File: config.mk
export PLATFORM = asap7
export DESIGN_NAME = seg7_scan_ctrl
export DESIGN_NICKNAME = d
export VERILOG_FILES = /design/src/rtl/seg7_pkg.sv /design/src/rtl/ascii_to_seg7.sv /design/src/rtl/seg7_scan_ctrl.sv
export SDC_FILE = /design/constraint.sdc
export NUM_CORES = 1
export LEC_CHECK = 0
export BUFFER_PORTS_ARGS = -buffer_cell BUFx2_ASAP7_75t_R
export CAP_MARGIN = 5
export CORE_UTILIZATION = 50
export CORNER = TC
export CTS_BUF_LIST = BUFx4_ASAP7_75t_R
export DETAILED_ROUTE_END_ITERATION = 10
export GPL_ROUTABILITY_DRIVEN = 0
export HOLD_SLACK_MARGIN = 6.0
export PLACE_DENSITY_LB_ADDON = 0.3
export SYNTH_ARGS = -nofsm -noshare
export SYNTH_HDL_FRONTEND = slang
export SYNTH_HIERARCHICAL = 1
export SYNTH_MINIMUM_KEEP_SIZE = 0
export SYNTH_SLANG_ARGS = --single-unit
export TNS_END_PERCENT = 10
File: constraint.sdc
# times in ps, capacitances in fF
create_clock -name clk -period 520 [get_ports clk]
set_clock_uncertainty 10 [all_clocks]
set_input_delay 78 -clock clk [delete_from_list [all_inputs] [get_ports clk]]
set_output_delay 78 -clock clk [all_outputs]
set_load 5 [all_outputs]
File: src/rtl/seg7_pkg.sv
// seg7_pkg: segment codes, scan FSM states and ASCII constants shared by the seg7 scan controller
package seg7_pkg;
  localparam logic [6:0] SEG_0     = 7'h3F;
  localparam logic [6:0] SEG_1     = 7'h06;
  localparam logic [6:0] SEG_2     = 7'h5B;
  localparam logic [6:0] SEG_3     = 7'h4F;
  localparam logic [6:0] SEG_4     = 7'h66;
  localparam logic [6:0] SEG_5     = 7'h6D;
  localparam logic [6:0] SEG_6     = 7'h7D;
  localparam logic [6:0] SEG_7     = 7'h07;
  localparam logic [6:0] SEG_8     = 7'h7F;
  localparam logic [6:0] SEG_9     = 7'h6F;
  localparam logic [6:0] SEG_A     = 7'h77;
  localparam logic [6:0] SEG_B     = 7'h7C;
  localparam logic [6:0] SEG_C     = 7'h39;
  localparam logic [6:0] SEG_D     = 7'h5E;
  localparam logic [6:0] SEG_E     = 7'h79;
  localparam logic [6:0] SEG_F     = 7'h71;
  localparam logic [6:0] SEG_DASH  = 7'h40;
  localparam logic [6:0] SEG_UNDER = 7'h08;
  localparam logic [6:0] SEG_BLANK = 7'h00;
  localparam logic [7:0] ASCII_SPACE = 8'h20;
  typedef enum logic [1:0] {IDLE, SHOW, GUARD} state_t;
endpackage

File: src/rtl/ascii_to_seg7.sv
// ascii_to_seg7: combinational ASCII to 7-segment decoder (seg[0]=a .. seg[6]=g, active high)
// Ports: ch (8-bit ASCII in), seg (7-bit segment code out), dp (decimal point, only with SEG7_DP_EN).
// SEG7_DP_EN: ch[7] becomes the decimal-point flag and ch[6:0] is decoded; otherwise 0x80-0xFF decode blank.
module ascii_to_seg7 (
  input  logic [7:0] ch,
  output logic [6:0] seg
`ifdef SEG7_DP_EN
  ,
  output logic       dp
`endif
);
  import seg7_pkg::*;
  logic [7:0] code;
`ifdef SEG7_DP_EN
  assign code = {1'b0, ch[6:0]};
  assign dp   = ch[7];
`else
  assign code = ch;
`endif
  always_comb
    case (code)
      8'h30:        seg = SEG_0;
      8'h31:        seg = SEG_1;
      8'h32:        seg = SEG_2;
      8'h33:        seg = SEG_3;
      8'h34:        seg = SEG_4;
      8'h35:        seg = SEG_5;
      8'h36:        seg = SEG_6;
      8'h37:        seg = SEG_7;
      8'h38:        seg = SEG_8;
      8'h39:        seg = SEG_9;
      8'h41, 8'h61: seg = SEG_A;
      8'h42, 8'h62: seg = SEG_B;
      8'h43, 8'h63: seg = SEG_C;
      8'h44, 8'h64: seg = SEG_D;
      8'h45, 8'h65: seg = SEG_E;
      8'h46, 8'h66: seg = SEG_F;
      8'h2D:        seg = SEG_DASH;
      8'h5F:        seg = SEG_UNDER;
      default:      seg = SEG_BLANK;
    endcase
endmodule

File: src/rtl/seg7_scan_ctrl.sv
// seg7_scan_ctrl: multiplexed 7-segment scan controller with double-buffered ASCII text and guard blanking
// Ports: clk, rst_n (async active-low); enable (low forces blank); write port wr_valid/wr_ready/wr_addr/
// wr_char/wr_commit (commit copies shadow to active at the next frame boundary); seg, dig_en (one-hot),
// frame_done (pulse as the last digit's slot ends); seg_dp only when SEG7_DP_EN is defined.
module seg7_scan_ctrl #(
  parameter  int NUM_DIGITS  = 4,
  parameter  int REFRESH_DIV = 1000,
  parameter  int GUARD_CYC   = 4,
  localparam int AW          = $clog2(NUM_DIGITS)
) (
  input  logic                  clk,
  input  logic                  rst_n,
  input  logic                  enable,
  input  logic                  wr_valid,
  output logic                  wr_ready,
  input  logic [AW-1:0]         wr_addr,
  input  logic [7:0]            wr_char,
  input  logic                  wr_commit,
  output logic [6:0]            seg,
`ifdef SEG7_DP_EN
  output logic                  seg_dp,
`endif
  output logic [NUM_DIGITS-1:0] dig_en,
  output logic                  frame_done
);
  import seg7_pkg::*;
  localparam int CW = $clog2(REFRESH_DIV);
  localparam logic [CW-1:0] SHOW_LAST = CW'(REFRESH_DIV - GUARD_CYC - 1);
  localparam logic [CW-1:0] GUARD_LAST = CW'(GUARD_CYC - 1);
  localparam logic [AW-1:0] LAST_IDX = AW'(NUM_DIGITS - 1);
  localparam logic [NUM_DIGITS-1:0] ONE = NUM_DIGITS'(1);
`ifdef SEG7_DP_EN
  localparam int DW = 8;
`else
  localparam int DW = 7;
`endif
  state_t          state;
  logic [AW-1:0]   idx, nidx;
  logic [CW-1:0]   cnt;
  logic [7:0]      active [NUM_DIGITS];
  logic [7:0]      shadow [NUM_DIGITS];
  logic            pending, show_end, guard_end, wrap, commit_now;
  logic [7:0]      char_sel;
  logic [6:0]      dec_seg;
  logic [DW-1:0]   dec_word, disp;
`ifdef SEG7_DP_EN
  logic            dec_dp;
  ascii_to_seg7 u_dec (.ch(char_sel), .seg(dec_seg), .dp(dec_dp));
  assign dec_word      = {dec_dp, dec_seg};
  assign {seg_dp, seg} = disp;
`else
  ascii_to_seg7 u_dec (.ch(char_sel), .seg(dec_seg));
  assign dec_word = dec_seg;
  assign seg      = disp;
`endif
  // nidx is the digit shown after the next SHOW entry; a commit landing on that same edge must be
  // decoded from shadow so the first digit of the new frame already shows the new text.
  always_comb begin
    show_end   = state == SHOW && cnt == SHOW_LAST;
    guard_end  = state == GUARD && cnt == GUARD_LAST;
    wrap       = guard_end && idx == LAST_IDX;
    nidx       = state == GUARD ? (idx == LAST_IDX ? '0 : idx + AW'(1)) : (state == IDLE ? '0 : idx);
    commit_now = pending && (state == IDLE || (enable && wrap));
    char_sel   = commit_now ? shadow[nidx] : active[nidx];
  end
  always_ff @(posedge clk or negedge rst_n)
    if (!rst_n) begin
      state      <= IDLE;
      idx        <= '0;
      cnt        <= '0;
      disp       <= '0;
      dig_en     <= '0;
      frame_done <= 1'b0;
      wr_ready   <= 1'b1;
      pending    <= 1'b0;
      for (int i = 0; i < NUM_DIGITS; i++) begin
        active[i] <= ASCII_SPACE;
        shadow[i] <= ASCII_SPACE;
      end
    end else begin
      frame_done <= 1'b0;
      if (wr_valid && wr_ready) begin
        if (wr_commit) begin
          pending  <= 1'b1;
          wr_ready <= 1'b0;
        end else if (int'(wr_addr) < NUM_DIGITS)
          shadow[wr_addr] <= wr_char;
      end
      if (commit_now) begin
        for (int i = 0; i < NUM_DIGITS; i++) active[i] <= shadow[i];
        pending  <= 1'b0;
        wr_ready <= 1'b1;
      end
      if (!enable) begin
        state  <= IDLE;
        idx    <= '0;
        cnt    <= '0;
        disp   <= '0;
        dig_en <= '0;
      end else
        case (state)
          IDLE, GUARD:
            if (state == IDLE || guard_end) begin
              state      <= SHOW;
              idx        <= nidx;
              cnt        <= '0;
              disp       <= dec_word;
              dig_en     <= ONE << nidx;
              frame_done <= wrap;
            end else
              cnt <= cnt + CW'(1);
          SHOW:
            if (show_end) begin
              state  <= GUARD;
              cnt    <= '0;
              disp   <= '0;
              dig_en <= '0;
            end else
              cnt <= cnt + CW'(1);
          default: state <= IDLE;
        endcase
    end
endmodule

# Yosys cells after proc, flatten, opt, wreduce, memory -nomap -nowiden
# Index checks and enable logic that the tools add are counted.
[word_totals] regBits=92 latch_bits=0 mem_bits_rw=0 mem_bits_ro=0 out_inout_bits=13 word_cells=125 mem_count=0
[op_classes] addsub=2 n_mul=0 div=0 order_cmp=3 n_eq_ne=34 shift=1 n_mux=42 bitwise=3 reduce_logical=24
[ops] operator="one-hot mux 7 bit (18 select lines)" n=1
[ops] operator="equality test 8 x 7 -> 1 bit (second input constant)" n=13
[ops] operator="equality test 8 x 6 -> 1 bit (second input constant)" n=11
[ops] operator="2-to-1 mux 8 bit" n=6
[ops] operator="binary-select mux 8 bit (select 2 bit)" n=2
[ops] operator="bitwise mux 32 bit" n=1
[ops] operator="2-to-1 mux 10 bit" n=3
[ops] operator="2-to-1 mux 7 bit" n=3
[ops] operator="one-hot mux 10 bit (2 select lines)" n=1
[ops] operator="2-to-1 mux 2 bit" n=9
[ops] operator="demux 8 bit (select 2 bit)" n=1
[ops] operator="one-hot mux 7 bit (2 select lines)" n=1
[ops] operator="OR reduction 2 bit" n=7
[ops] operator="2-to-1 mux 4 bit" n=3
[ops] operator="adder 10 x 1 -> 10 bit (second input constant)" n=1
[ops] operator="equality test 10 bit (second input constant)" n=1
[ops] operator="equality test 10 x 2 -> 1 bit (second input constant)" n=1
[ops] operator="2-to-1 mux 1 bit" n=9
[ops] operator="one-hot mux 4 bit (2 select lines)" n=1
[ops] operator="AND reduction 2 bit" n=4
[ops] operator="logical AND 1 bit" n=7
[ops] operator=">= comparator 3 bit (second input constant)" n=2
[ops] operator="inequality test 3 bit (second input constant)" n=2
[ops] operator="inverter 2 -> 3 bit" n=2
[ops] operator="13 further kinds" n=17

# Depth between registers and ports, before layout
# Gate-level depths: netlist of run 1.
[depth] word_depth=14 depth_mapped=18 mapped_depth_nobuf=13

# Modules after synthesis
# The synthesis of run 1 kept the hierarchy.
[modules_own_cells] module="seg7_scan_ctrl" instances=1 cells_each=485 area_per_inst_um2=72.638 seq_area_each_um2=34.875
[modules_own_cells] module="ascii_to_seg7" instances=1 cells_each=68 area_per_inst_um2=6.838 seq_area_each_um2=0.000

# Worst setup path before layout of run 1
# OpenSTA, ideal clock, no wires.
[synth_timing] kind="register -> register" start="register cnt[0]" end="register disp[5], in the netlist seg[5]" setup_ps=26.9 arrival_time_ps=451.6 slack_ps=31.5 path_stages_with_launch=16 path_buffers=2 path_cell_list="DFFASRHQNx1 -> NOR2x1 -> AND4x2 -> AND3x4 -> AOI22x1 -> BUFx6f -> OR4x1 -> OA21x2 -> BUFx3 -> XOR2x2 -> AND3x1 -> AO21x1 -> OR4x1 -> INVx1 -> OR3x1 -> OAI21x1"
[synth_between] elab_chain_len=13
[synth_rtl] item="start, declared" line_no="seg7_scan_ctrl.sv:39" text="logic [CW-1:0] cnt;"
[synth_rtl] item="start signal, assigned" line_no="seg7_scan_ctrl.sv:111" text="cnt <= cnt + CW'(1);"
[synth_rtl] item="start signal, assigned" line_no="seg7_scan_ctrl.sv:119" text="cnt <= cnt + CW'(1);"
[synth_rtl] item="equality test 10 x 2 -> 1 bit (*)" line_no="seg7_scan_ctrl.sv:60" text="guard_end = state == GUARD && cnt == GUARD_LAST;"
[synth_rtl] item="logical AND 1 bit (*)" line_no="seg7_scan_ctrl.sv:60"
[synth_rtl] item="logical AND 1 bit (*)" line_no="seg7_scan_ctrl.sv:61" text="wrap = guard_end && idx == LAST_IDX;"
[synth_rtl] item="logical AND 1 bit (*)" line_no="seg7_scan_ctrl.sv:63" text="commit_now = pending && (state == IDLE || (enable && wrap));"
[synth_rtl] item="logical OR 1 bit (*)" line_no="seg7_scan_ctrl.sv:63"
[synth_rtl] item="logical AND 1 bit (*)" line_no="seg7_scan_ctrl.sv:63"
[synth_rtl] item="2-to-1 mux 8 bit (*)" line_no="seg7_scan_ctrl.sv:64" text="char_sel = commit_now ? shadow[nidx] : active[nidx];"
[synth_rtl] item="net char_sel[1]" line_no="seg7_scan_ctrl.sv:43" text="logic [7:0] char_sel;"
[synth_rtl] item="equality test 8 x 7 -> 1 bit" line_no="ascii_to_seg7.sv:21" text="case (code)"
[synth_rtl] item="OR reduction 2 bit" line_no="ascii_to_seg7.sv:21"
[synth_rtl] item="one-hot mux 7 bit (18 select lines) (*)" line_no="ascii_to_seg7.sv:21"
[synth_rtl] item="net dec_seg[5]" line_no="seg7_scan_ctrl.sv:44" text="logic [6:0] dec_seg;"
[synth_rtl] item="2-to-1 mux 7 bit (*)" line_no="seg7_scan_ctrl.sv:103" text="if (state == IDLE || guard_end) begin"
[synth_rtl] item="one-hot mux 7 bit (2 select lines) (*)" line_no="seg7_scan_ctrl.sv:101" text="case (state)"
[synth_rtl] item="2-to-1 mux 7 bit (*)" line_no="seg7_scan_ctrl.sv:94" text="if (!enable) begin"
[synth_rtl] item="end signal, assigned" line_no="seg7_scan_ctrl.sv:107" text="disp <= dec_word;"
[synth_rtl] item="end, declared" line_no="seg7_scan_ctrl.sv:45" text="logic [DW-1:0] dec_word, disp;"
# The timed path passes the listed nets; every way through them passes the cells marked *. The select of a mux whose other input is x is not followed.
# A chain may end at the register's enable or synchronous reset.

# Final worst setup path of run 1
[layout_timing] start="register cnt[1]" end="register disp[0], in the netlist seg[0]"
# The elaborated chain is that of the path after synthesis.

==> results.ini, run 1 <==
[run_status]
status = completed

[timing]
setup_violations = 0
relSlewSlack_pct = 29.11
fin_ws_ps = 12.86
post-route-period-util_pct = 97.53
hold_viol_final = 0
tightest_slew_ps = 226.9
timing.final.crit_period_ps = 507.1
rsz0062_at_grt = yes
maxSlewViolCount = 0
timing.hold.ws_ps = 19.23
max_freq_mhz = 1972

[clocking]
root_buffer = BUFx4
cts_tree = done
cts_buffers = 9
path_clk_slew_ps = 25
cts_hold_buf = 0
cts_buffer_depth = 2
insertion_delay_ps = 67
h-tree-depth = 3
cts.sink_count = 92

[placement]
place_hpwl_um = 1045
dp_worst_setup_slack_ps = -14.67
dpl.cell_count = 739
portBuffers = 27

[yosys]
yosys-top-cells-area = DFFASRHQNx1 (44%), OA21x2 (11%), AOI21x1 (5.0%), AND3x1 (4.3%), NAND2x1 (3.9%)
synth_warnings = 33
synthAdderAreaFrac_pct = 0
syn-cell-area_sq_um = 79.48
yosysTopAreaCell = DFFASRHQNx1
synthesis.instances = 553
synth_compound_area_share_pct = 27.35
netlist.area_leader.share_pct = 43.88
synth_comb_area_leader = compound AO/OA/AOI/OAI gates
yosysUniqueCellTypes = 43
yosysSeqAreaShare_pct = 43.88
synthXorXnorAreaFrac_pct = 2.018
synth.avg_cell_area_sq_um = 0.1437
synthSimpleGateAreaFrac_pct = 18.42
ys_seq_elements = 92

[detailed_routing]
m3_length_um = 743
wl_m4_um = 138
routed_wl_um = 1502
first_pass_iters = 4
ant_nets = 0
avgRoutedWirePerCell_um = 1.958
drc_errors = 0
vias = 5542
viasPerCell = 7.226
drt_iter0_drc = 121
m2Wirelength_um = 576

[worst_setup_path]
crit_type = flop to flop
critPathRequiredTime_ps = 557
cp-start-kind = flop
crit_path_top_delay_cell = DFFASRHQNx1
path_buf_inv = 2
cp_slowest_stage_delay_ps = 74
worstPathArrival_ps = 544
worst-path-max-fanout = 10
path_common_cell = OR3x1
critPathTopFamily = simple AND/OR/NAND/NOR gates
path_cells = NOR2x1, AND4x2, AND3x4, AOI22x1, BUFx3, OR4x1, OA21x2, NOR3x1, AND5x1, AO21x1, OR3x1, INVx1, OR3x1, OAI21x1
r2r_setup_slack_ps = 13
endpoint_kind = flop

[floorplan]
die_w_um = 14.61
rows = 46
initial_core_util_pct = 51.08
num_io_pins = 28
chipHeight_um = 14.61
dieArea_sq_um = 213.4
design.core.area_sq_um = 155.6

[flow_run]
maxCapViolCount = 0

[global_route]
gr-total-overflow = 0
grt_usage_pct = 8.796
grt_max_degree = 63
grt_pass1_vias = 4892
grt_first_pass_wirelength_um = 2407

[power]
p_leak_uw = 0.06592
powerDensity_mw_per_mm2 = 9016
max-vdd-ir-drop_uv = 2081

[worst_hold_path]
min_path_type = input port to asynchronous set/reset pin

[final_layout]
stdcell_count = 767
diodes = 0
fin_util_pct = 57.08
area_growth_pct = 11.76
drive_above_1_share_pct = 32.30
nets = 686
n_fill_cell = 799

## cell usage in the layout (no fill, tap or decap), types with 6 or more instances in the layout
| cell type | count |
|---|---|
| AND2x2 | 24 |
| AND3x1 | 39 |
| AO21x1 | 21 |
| AO221x1 | 8 |
| AOI211x1 | 7 |
| AOI21x1 | 34 |
| BUFx2 | 26 |
| BUFx3 | 28 |
| BUFx4 | 10 |
| BUFx6f | 6 |
| DFFASRHQNx1 | 92 |
| INVx1 | 48 |
| NAND2x1 | 35 |
| NOR2x1 | 7 |
| OA21x2 | 83 |
| OAI21x1 | 23 |
| OR3x1 | 22 |
| OR4x1 | 14 |
| TIEHIx1 | 92 |
| XOR2x2 | 8 |
## final cells by class
type / count / area [sq um] / share of cell area, %
repair buffers: 60 / 5.220 / 5.877
flip-flops and latches: 92 / 34.88 / 39.26
clock buffers: 10 / 1.021 / 1.149
clock inverters: 5 / 0.3645 / 0.4104
multi-input cells: 362 / 38.13 / 42.93
tie cells: 92 / 4.024 / 4.531
well taps: 92 / 2.683 / 3.020
inverters: 54 / 2.508 / 2.823
## where the power goes
group | internal (uW) | switching [uW] | leakage (uW) | total (uW)
clock | 38.4 | 70.7 | 0.00158 | 109
sequential | 283 | 65.6 | 0.0165 | 348
combinational | 189 | 154 | 0.0478 | 343
total | 510 | 290 | 0.0659 | 801
## sequential cells by signal, summed over array words and instances, names as in the netlist
register and cells:
state 2, dig_en 4, idx 2, wr_ready 1, active 32, pending 1, frame_done 1, seg 7
shadow 32, cnt 10
## final timing paths
kind | startpoint | to | cells past startpoint
setup reg to reg | cnt[1] | seg[0] | 14
min in group clk | wr_char[3] | shadow[11] | 2
setup / recovery | cnt[1] | seg[0] | 14
hold reg to reg | seg[1] | seg[1] | 1
hold / removal | rst_n | shadow[6] | 1
max in group asynchronous | rst_n | cnt[2] | 2
## synth_stat cells
library cell   n
INVx1         51
OR3x2          1
NOR3x1         1
OR3x1         22
AND3x2         1
OAI22x1        1
AO31x2         2
AO32x1         4
BUFx4f         2
AND4x2         1
AND3x4         1
OA31x2         1
AND4x1         3
BUFx3         13
AO221x1        8
OA21x2        83
NOR2x2         1
DFFASRHQNx1   92
OR4x1         14
AOI21x1       34
OR2x2          4
INVx4          1
AO211x2        1
XNOR2x2        2
NOR2x1         7
OR5x1          1
OAI21x1       23
NAND2x2        1
TIEHIx1        1
OA211x2        5
AOI211x1       7
BUFx6f         5
AO22x1         1
BUFx12f        1
BUFx2         24
AND2x2        24
AOI22x1        1
AO21x1        21
AND5x1         3
INVx3          2
XOR2x2         8
AND3x1        39
NAND2x1       35
## logic make-up (layout without fill, tap and decap cells)
group,after synthesis,in the layout
buffers and inverters,99,129
xor gates and xnor gates,10,10
DFF,92,92
other,1,92
and+or+nand+nor,159,160
AOI/OAI and AO/OA,192,192
## metal layers
metal	vias to the layer above	track usage, %	share of wire [%]
M1	2054	-	-
M2	3086	21.62	38
M3	363	16.85	49
M4	39	2.000	9.2
M5	0	2.670	2.9
M6	0	0	0
M7	-	0	0
## timing repair
action,4_1_cts,5_1_grt
resized for setup,0,4
cloned,1,0
pin swaps,0,1
setup endpoints to repair,6,6
setup buffers,0,12
## metrics by stage
step,instance area (sq um),total power [uW],setup TNS (ps)
after global routing,88.82,828.5,-3.281
final,88.82,800.8,0
after detailed placement,86.08,676.0,-48.98
after CTS,87.55,781.6,0
after global placement,86.08,669.3,-3.954
after floorplan,83.46,650.5,0
Note: power is estimated with default switching activity, not from simulation.
==> run 2: changes to the inputs <==
--- a/config.mk
+++ b/config.mk
@@ -11,7 +11,6 @@
 export CORNER = TC
 export CTS_BUF_LIST = BUFx4_ASAP7_75t_R
 export DETAILED_ROUTE_END_ITERATION = 10
-export GPL_ROUTABILITY_DRIVEN = 0
 export HOLD_SLACK_MARGIN = 6.0
 export PLACE_DENSITY_LB_ADDON = 0.3
 export SYNTH_ARGS = -nofsm -noshare
==> constraint.sdc (replaced) <==
# times in ps, capacitances in fF
create_clock -name clk -period 520 [get_ports clk]
set_clock_uncertainty 10 [all_clocks]
set_input_delay 0 -clock clk [delete_from_list [all_inputs] [get_ports clk]]
set_output_delay 0 -clock clk [all_outputs]
set_load 5 [all_outputs]
==> results.ini, run 2 (synthesis gave the netlist of run 1 again) <==
[run_status]
status = completed  ; unchanged

[detailed_routing]
routed_wl_um = 1557  ; was 1502 um
ant_nets = 0  ; unchanged
drt_iter0_drc = 140  ; was 121
drc_errors = 0  ; unchanged
viasPerCell = 7.090  ; was 7.226
avgRoutedWirePerCell_um = 1.874  ; was 1.958 um
first_pass_iters = 4  ; unchanged
vias = 5892  ; was 5542

[timing]
timing.final.crit_period_ps = 511.4  ; was 507.1 ps
setup_violations = 0  ; unchanged
hold_viol_final = 0  ; unchanged
maxSlewViolCount = 0  ; unchanged
fin_ws_ps = 8.646  ; was 12.86 ps
relSlewSlack_pct = 19.33  ; was 29.11%
tns_ps = 0  ; unchanged
max_freq_mhz = 1956  ; was 1972 MHz
tightest_slew_ps = 258.2  ; was 226.9 ps
post-route-period-util_pct = 98.34  ; was 97.53%

[clocking]
h-tree-depth = 3  ; unchanged
root_buffer = BUFx4  ; unchanged
cts_buffer_depth = 2  ; unchanged
cts_buffers = 9  ; unchanged
cts_tree = done  ; unchanged
insertion_delay_ps = 66  ; was 67 ps
path_clk_slew_ps = 27  ; was 25 ps
cts.sink_count = 92  ; unchanged

[power]
powerDensity_mw_per_mm2 = 8752  ; was 9016 mW/mm^2
p_total_uw = 818.6  ; was 800.8 uW
p_leak_uw = 0.07103  ; was 0.06592 uW
power_switching_uw = 292.6  ; was 290.3 uW
seqPwrFrac_pct = 41.8  ; was 43.5%
sw_frac_of_total_pct = 35.75  ; was 36.25%
max-vdd-ir-drop_uv = 2102  ; was 2081 uV
clockPowerShare_pct = 13.6  ; about the same
power_frac_comb_pct = 44.6  ; was 42.9%
p_int_uw = 525.9  ; was 510.4 uW

[final_layout]
largestRegisters = active: 32 flops, shadow: 32 flops, cnt: 10 flops  ; unchanged
diodes = 0  ; unchanged
nets = 749  ; was 686
stdcell_area_sq_um = 93.53  ; was 88.82 sq um
stdcell_count = 831  ; was 767
area_growth_pct = 17.68  ; was 11.76%
layout_common_cells = DFFASRHQNx1 (92), TIEHIx1 (92), OA21x2 (85), BUFx2 (85), INVx1 (49)  ; was DFFASRHQNx1 (92), TIEHIx1 (92), OA21x2 (83)
drive_above_1_share_pct = 38.02  ; was 32.30%

[worst_setup_path]
worst-path-max-fanout = 37  ; was 10
path_buf_inv = 3  ; was 2
crit_type = flop to flop  ; unchanged
endpoint_kind = flop  ; unchanged
crit_path_top_delay_cell = DFFASRHQNx1  ; unchanged
cp_slowest_stage_delay_ps = 86  ; was 74 ps
critPathTopFamily = simple AND/OR/NAND/NOR gates  ; unchanged
path_cells = INVx4, OR3x2, BUFx6f, AND3x1, OA21x2, OR4x1, OA21x2, XOR2x2, AND3x1, AO21x1, OR4x1, INVx1, OR3x1, OAI21x1  ; was NOR2x1, AND4x2, AND3x4, AOI22x1, BUFx3, OR4x1, OA21x2, NOR3x1, AND5x1, AO21x1, OR3x1, INVx1, OR3x1, OAI21x1
cp-start-kind = flop  ; unchanged
worstPathArrival_ps = 547  ; was 544 ps
critPathRequiredTime_ps = 556  ; was 557 ps

[placement]
place_hpwl_um = 1027  ; was 1045 um
dp_worst_setup_slack_ps = -1.128  ; was -14.67 ps
post_dp_cell_area_sq_um = 85.99  ; was 86.08 sq um
dpl.cell_count = 738  ; was 739
gp_congestion = 0.5544
portBuffers = 27  ; unchanged

[floorplan]
initial_core_util_pct = 51.08  ; unchanged
dieArea_sq_um = 213.4  ; unchanged
rows = 46  ; unchanged
chipHeight_um = 14.61  ; unchanged
design.core.area_sq_um = 155.6  ; unchanged
num_io_pins = 28  ; unchanged
die_w_um = 14.61  ; unchanged

[global_route]
grt_usage_pct = 9.092  ; was 8.796%
gr-total-overflow = 0  ; unchanged
grt_max_degree = 57  ; was 63
grt_first_pass_wirelength_um = 2534  ; was 2407 um
grt_pass1_vias = 5281  ; was 4892

[worst_hold_path]
min_path_type = input port to asynchronous set/reset pin  ; unchanged

[flow_run]
maxCapViolCount = 0  ; unchanged

==> run 2: cell types whose count changed in the layout (fill, tap and decap cells not counted), moves of 2 or more <==
cell,delta
BUFx3,+4
OA21x2,+2
INVx3,-3
BUFx2,+59
BUFx6f,-2
==> run 2: path summary, 6_finish.rpt <==
| path | start | to | slack, ps | cells past startpoint |
|---|---|---|---|---|
| max | state[0] | seg[5] | 9 | 14 |
| min | rst_n | active[5] | 9 | 6 |
| max reg2reg | state[0] | seg[5] | 9 | 14 |
| min reg2reg | seg[4] | seg[4] | 45 | 1 |
| max in group asynchronous | rst_n | shadow[29] | 338 | 6 |
| min in group clk | wr_commit | pending | 12 | 7 |
==> run 2: what timing repair did <==
item | CTS | global route
hold buffers | 59 | 0
resized for setup | 0 | 3
setup endpoints to repair | 2 | 6
setup buffers | 4 | 12
hold endpoints to repair | 107 | 0
cloned | 0 | 2
pin swaps | 1 | 8
==> run 2: area by class of cell <==
class,count,area (sq um)
clock buffer,11,1.123
clock inverter,5,0.3645
fill,792,62.07
inverter,54,2.493
multi-input combinational,363,38.19
sequential,92,34.88
tap,92,2.683
tie,92,4.024
timing repair buffer,122,9.783
==> run 2: tightest hold or removal path, delay by kind of cell <==
| family | cells | cell delay (ps) |
|---|---|---|
| buf+inv | 6 | 110 |
==> run 2: stage by stage <==
stage / utilization [%] / hold slack, ps
floorplan: - / -36.67
CTS: 59.25 / 7.889
global route: 60.11 / 6.605
finish: 60.11 / 8.896
global placement: 55.27 / 21.78
detailed placement: 55.27 / 21.91
==> run 2: per-layer routing <==
metal	wire length (um)	GRT usage (%)	vias up
M2	599	22.41	3312
M7	0	0	-
M6	0	0	0
M3	781	17.77	367
M4	143	1.813	29
M5	32	2.455	0
M1	-	-	2184
==> run 2: power groups by stage <==
stage / Sequential (uW) / Clock [uW] / Combinational (uW)
after floorplan: 338 / 0 / 313
after global placement: 347 / 0 / 319
after detailed placement: 348 / 0 / 324
after CTS: 342 / 113 / 347
after global routing: 347 / 119 / 382
final: 342 / 111 / 365
==> run 3: changes to the inputs <==
--- a/config.mk
+++ b/config.mk
@@ -5,6 +5,7 @@
 export SDC_FILE = /design/constraint.sdc
 export NUM_CORES = 1
 export LEC_CHECK = 0
+export ABC_AREA = 1
 export BUFFER_PORTS_ARGS = -buffer_cell BUFx2_ASAP7_75t_R
 export CAP_MARGIN = 5
 export CORE_UTILIZATION = 50
==> results.ini, run 3 <==
[run_status]
status = completed  ; unchanged

[yosys]
yosysUniqueCellTypes = 33  ; was 43
synth.avg_cell_area_sq_um = 0.1366  ; was 0.1437 sq um
yosysSeqAreaShare_pct = 40.28  ; was 43.88%
synth_flop_cell = DFFASRHQNx1  ; unchanged
yosys-top-cells-area = DFFASRHQNx1 (40%), NAND2x1 (12%), NOR2x1 (7.8%), AO21x1 (7.3%), NAND3x1 (7.0%)  ; was DFFASRHQNx1 (44%), OA21x2 (11%), AOI21x1 (5.0%), AND3x1 (4.3%), NAND2x1 (3.9%)
ys_seq_elements = 92  ; unchanged
synth_most_common_cell = NAND2x1  ; was DFFASRHQNx1
yosysTopAreaCell = DFFASRHQNx1  ; unchanged
synth_warnings = 33  ; unchanged
netlist.area_leader.share_pct = 40.28  ; was 43.88%
ys_async_sr_fraction_pct = 100.0  ; unchanged
synth_common_cells = NAND2x1 (115), DFFASRHQNx1 (92), NOR2x1 (77)  ; was DFFASRHQNx1 (92), OA21x2 (83), INVx1 (51)
synthesis.instances = 634  ; was 553
syn-cell-area_sq_um = 86.58  ; was 79.48 sq um

[clocking]
cts_buffer_depth = 2  ; unchanged
insertion_delay_ps = 67  ; was 66 ps
h-tree-depth = 3  ; unchanged
path_clk_slew_ps = 31  ; was 27 ps
root_buffer = BUFx4  ; unchanged
cts.sink_count = 92  ; unchanged
cts_buffers = 9  ; unchanged
cts_tree = done  ; unchanged

[final_layout]
area_growth_pct = 15.75  ; was 17.68%
mostFrequentLayoutCell = NAND2x1
n_fill_cell = 884  ; was 792
drive_above_1_share_pct = 20.35  ; was 38.02%
layout_common_cells = NAND2x1 (114), DFFASRHQNx1 (92), TIEHIx1 (92)  ; was DFFASRHQNx1 (92), TIEHIx1 (92), OA21x2 (85), BUFx2 (85), INVx1 (49)
stdcell_count = 907  ; was 831
nets = 821  ; was 749
diodes = 0  ; unchanged
largestRegisters = active: 32 flops, shadow: 32 flops, cnt: 10 flops  ; unchanged

[detailed_routing]
avgRoutedWirePerCell_um = 1.628  ; was 1.874 um
routed_wl_um = 1477  ; was 1557 um
first_pass_iters = 4  ; unchanged
viasPerCell = 6.238  ; was 7.090
vias = 5658  ; was 5892
ant_nets = 0  ; unchanged
drt_iter0_drc = 148  ; was 140
drc_errors = 0  ; unchanged

[power]
max-vdd-ir-drop_uv = 3581  ; was 2102 uV
power_switching_uw = 708.6  ; was 292.6 uW
seqPwrFrac_pct = 28.4  ; was 41.8%
p_leak_uw = 0.06335  ; was 0.07103 uW
p_int_uw = 663.9  ; was 525.9 uW
sw_frac_of_total_pct = 51.63  ; was 35.75%
powerDensity_mw_per_mm2 = 13700  ; was 8752 mW/mm^2
power_frac_comb_pct = 62.7  ; was 44.6%
clockPowerShare_pct = 8.9  ; was 13.6%

[worst_setup_path]
path_buf_inv = 4  ; was 3
critPathTopFamily = simple AND/OR/NAND/NOR gates  ; unchanged
worst-path-max-fanout = 7  ; was 37
path_common_cell = NAND2x1
worstPathArrival_ps = 531  ; was 547 ps
crit_path_top_delay_cell = DFFASRHQNx1  ; unchanged
crit_type = flop to flop  ; unchanged
path_depth = 17  ; was 14
critPathRequiredTime_ps = 557  ; was 556 ps
endpoint_kind = flop  ; unchanged
cp-start-kind = flop  ; unchanged
path_cells = BUFx3, INVx1, OR3x1, AOI21x1, BUFx3, OAI21x1, NAND2x1, NAND2x1, NAND2x1, NAND2x1, INVx1, NAND2x1, AOI21x1, NOR3x1, NAND2x1, NAND2x1, OAI21x1  ; was INVx4, OR3x2, BUFx6f, AND3x1, OA21x2, OR4x1, OA21x2, XOR2x2, AND3x1, AO21x1, OR4x1, INVx1, OR3x1, OAI21x1
cp_slowest_stage_delay_ps = 81  ; was 86 ps
rr_worst_depth = 17  ; was 14

[floorplan]
rows = 48  ; was 46
dieArea_sq_um = 229.8  ; was 213.4 sq um
die_w_um = 15.16  ; was 14.61 um
design.core.area_sq_um = 170.1  ; was 155.6 sq um
num_io_pins = 28  ; unchanged
initial_core_util_pct = 50.91  ; was 51.08%
chipHeight_um = 15.16  ; was 14.61 um

[timing]
rsz0062_at_grt = no
timing.final.crit_period_ps = 493.3  ; was 511.4 ps
max_freq_mhz = 2027  ; was 1956 MHz
relSlewSlack_pct = 23.81  ; was 19.33%
tns_ps = 0  ; unchanged
post-route-period-util_pct = 94.87  ; was 98.34%
maxSlewViolCount = 0  ; unchanged
tightest_slew_ps = 243.8  ; was 258.2 ps
setup_violations = 0  ; unchanged
hold_viol_final = 0  ; unchanged

[placement]
gp_congestion = 0.5571  ; was 0.5544
dpl.cell_count = 828  ; was 738
portBuffers = 27  ; unchanged
place_hpwl_um = 1055  ; was 1027 um

[global_route]
gr-total-overflow = 0  ; unchanged
grt_first_pass_wirelength_um = 2533  ; was 2534 um
grt_usage_pct = 8.279  ; was 9.092%
grt_pass1_vias = 5353  ; was 5281
grt_max_degree = 49  ; was 57

[worst_hold_path]
min_path_type = input port to flop  ; was input port to asynchronous set/reset pin
hold_depth = 6

[flow_run]
maxCapViolCount = 0  ; unchanged

## run 3: cell types whose count changed after synthesis, sizes merged, moves of 8 or more
cell   previous run  this run
NAND3             0        40
NAND2            36       125
AO21             21        72
OA21             83         1
INV              54        79
OR4              14         0
OR3              23         9
OAI21            23        35
AND2             24         4
AO221             8         0
AND3             41        16
NOR2              8        85
AOI21            34        25
BUF              45        34
## run 3: worst min-delay path, cell delays in order
cell	delay [ps]
BUFx2	15
BUFx2	18
BUFx2	18
AND3x1	15
BUFx2	19
OA21x2	23
## run 3: cells by family after synthesis
logic type             share of synthesized area, %
AO/OA/AOI/OAI                                 16.03
XOR/XNOR                                     0.5557
other                                       0.05052
buffers and inverters                         8.370
flip-flops                                    40.28
AND/OR/NAND/NOR                               34.71
## run 3: through the flow
stage	hold slack, ps	util [%]	power (uW)	instance area (sq um)	setup WS (ps)
after floorplan	-36.67	-	1171	90.56	48.56
after global placement	16.19	54.91	1218	93.38	31.32
after detailed placement	16.61	54.91	1229	93.38	23.48
after CTS	8.143	58.65	1368	99.74	21.13
after global routing	9.190	58.92	1430	100.2	3.515
final	12.30	58.92	1373	100.2	26.68
## run 3: routing by layer
layer | track usage, % | vias up | routed length [um]
M4 | 1.622 | 20 | 86
M6 | 0 | 0 | 0
M2 | 19.14 | 3167 | 592
M7 | 0 | - | 0
M1 | - | 2256 | -
M5 | 1.813 | 0 | 20
M3 | 17.62 | 215 | 778
## run 3: layout make-up
| type | instances | area (sq um) | share of cell area (%) |
|---|---|---|---|
| Sequential cell | 92 | 34.88 | 34.80 |
| Timing Repair Buffer | 104 | 8.150 | 8.133 |
| Inverter | 79 | 3.835 | 3.827 |
| Clock buffer | 9 | 0.9185 | 0.9166 |
| Tap cell | 96 | 2.799 | 2.794 |
| Multi-Input combinational cell | 428 | 44.47 | 44.38 |
| Tie cell | 92 | 4.024 | 4.016 |
| Clock inverter | 7 | 1.137 | 1.135 |
## run 3: repair_timing
item | CTS | global route
setup endpoints to repair | 0 | 3
hold endpoints to repair | 94 | 0
hold buffers | 59 | 0
setup buffers | 0 | 4
resized for setup | 0 | 3
## run 3: path summary, 6_finish.rpt
path / startpoint / to / slack (ps)
worst max register to register: state[0] / seg[6] / 27
min in group asynchronous: rst_n / seg[6] / 17
max in group asynchronous: rst_n / shadow[21] / 365
worst min register to register: active[30] / active[30] / 59
worst max-delay path: state[0] / seg[6] / 27
worst min-delay path: wr_valid / pending / 12
## run 3: power groups by stage
| stage | Combinational (uW) | Clock, uW | Sequential, uW |
|---|---|---|---|
| after floorplan | 786 | 0 | 385 |
| after global placement | 822 | 0 | 396 |
| after detailed placement | 831 | 0 | 398 |
| after CTS | 852 | 124 | 392 |
| after global routing | 904 | 130 | 396 |
| final | 860 | 122 | 390 |
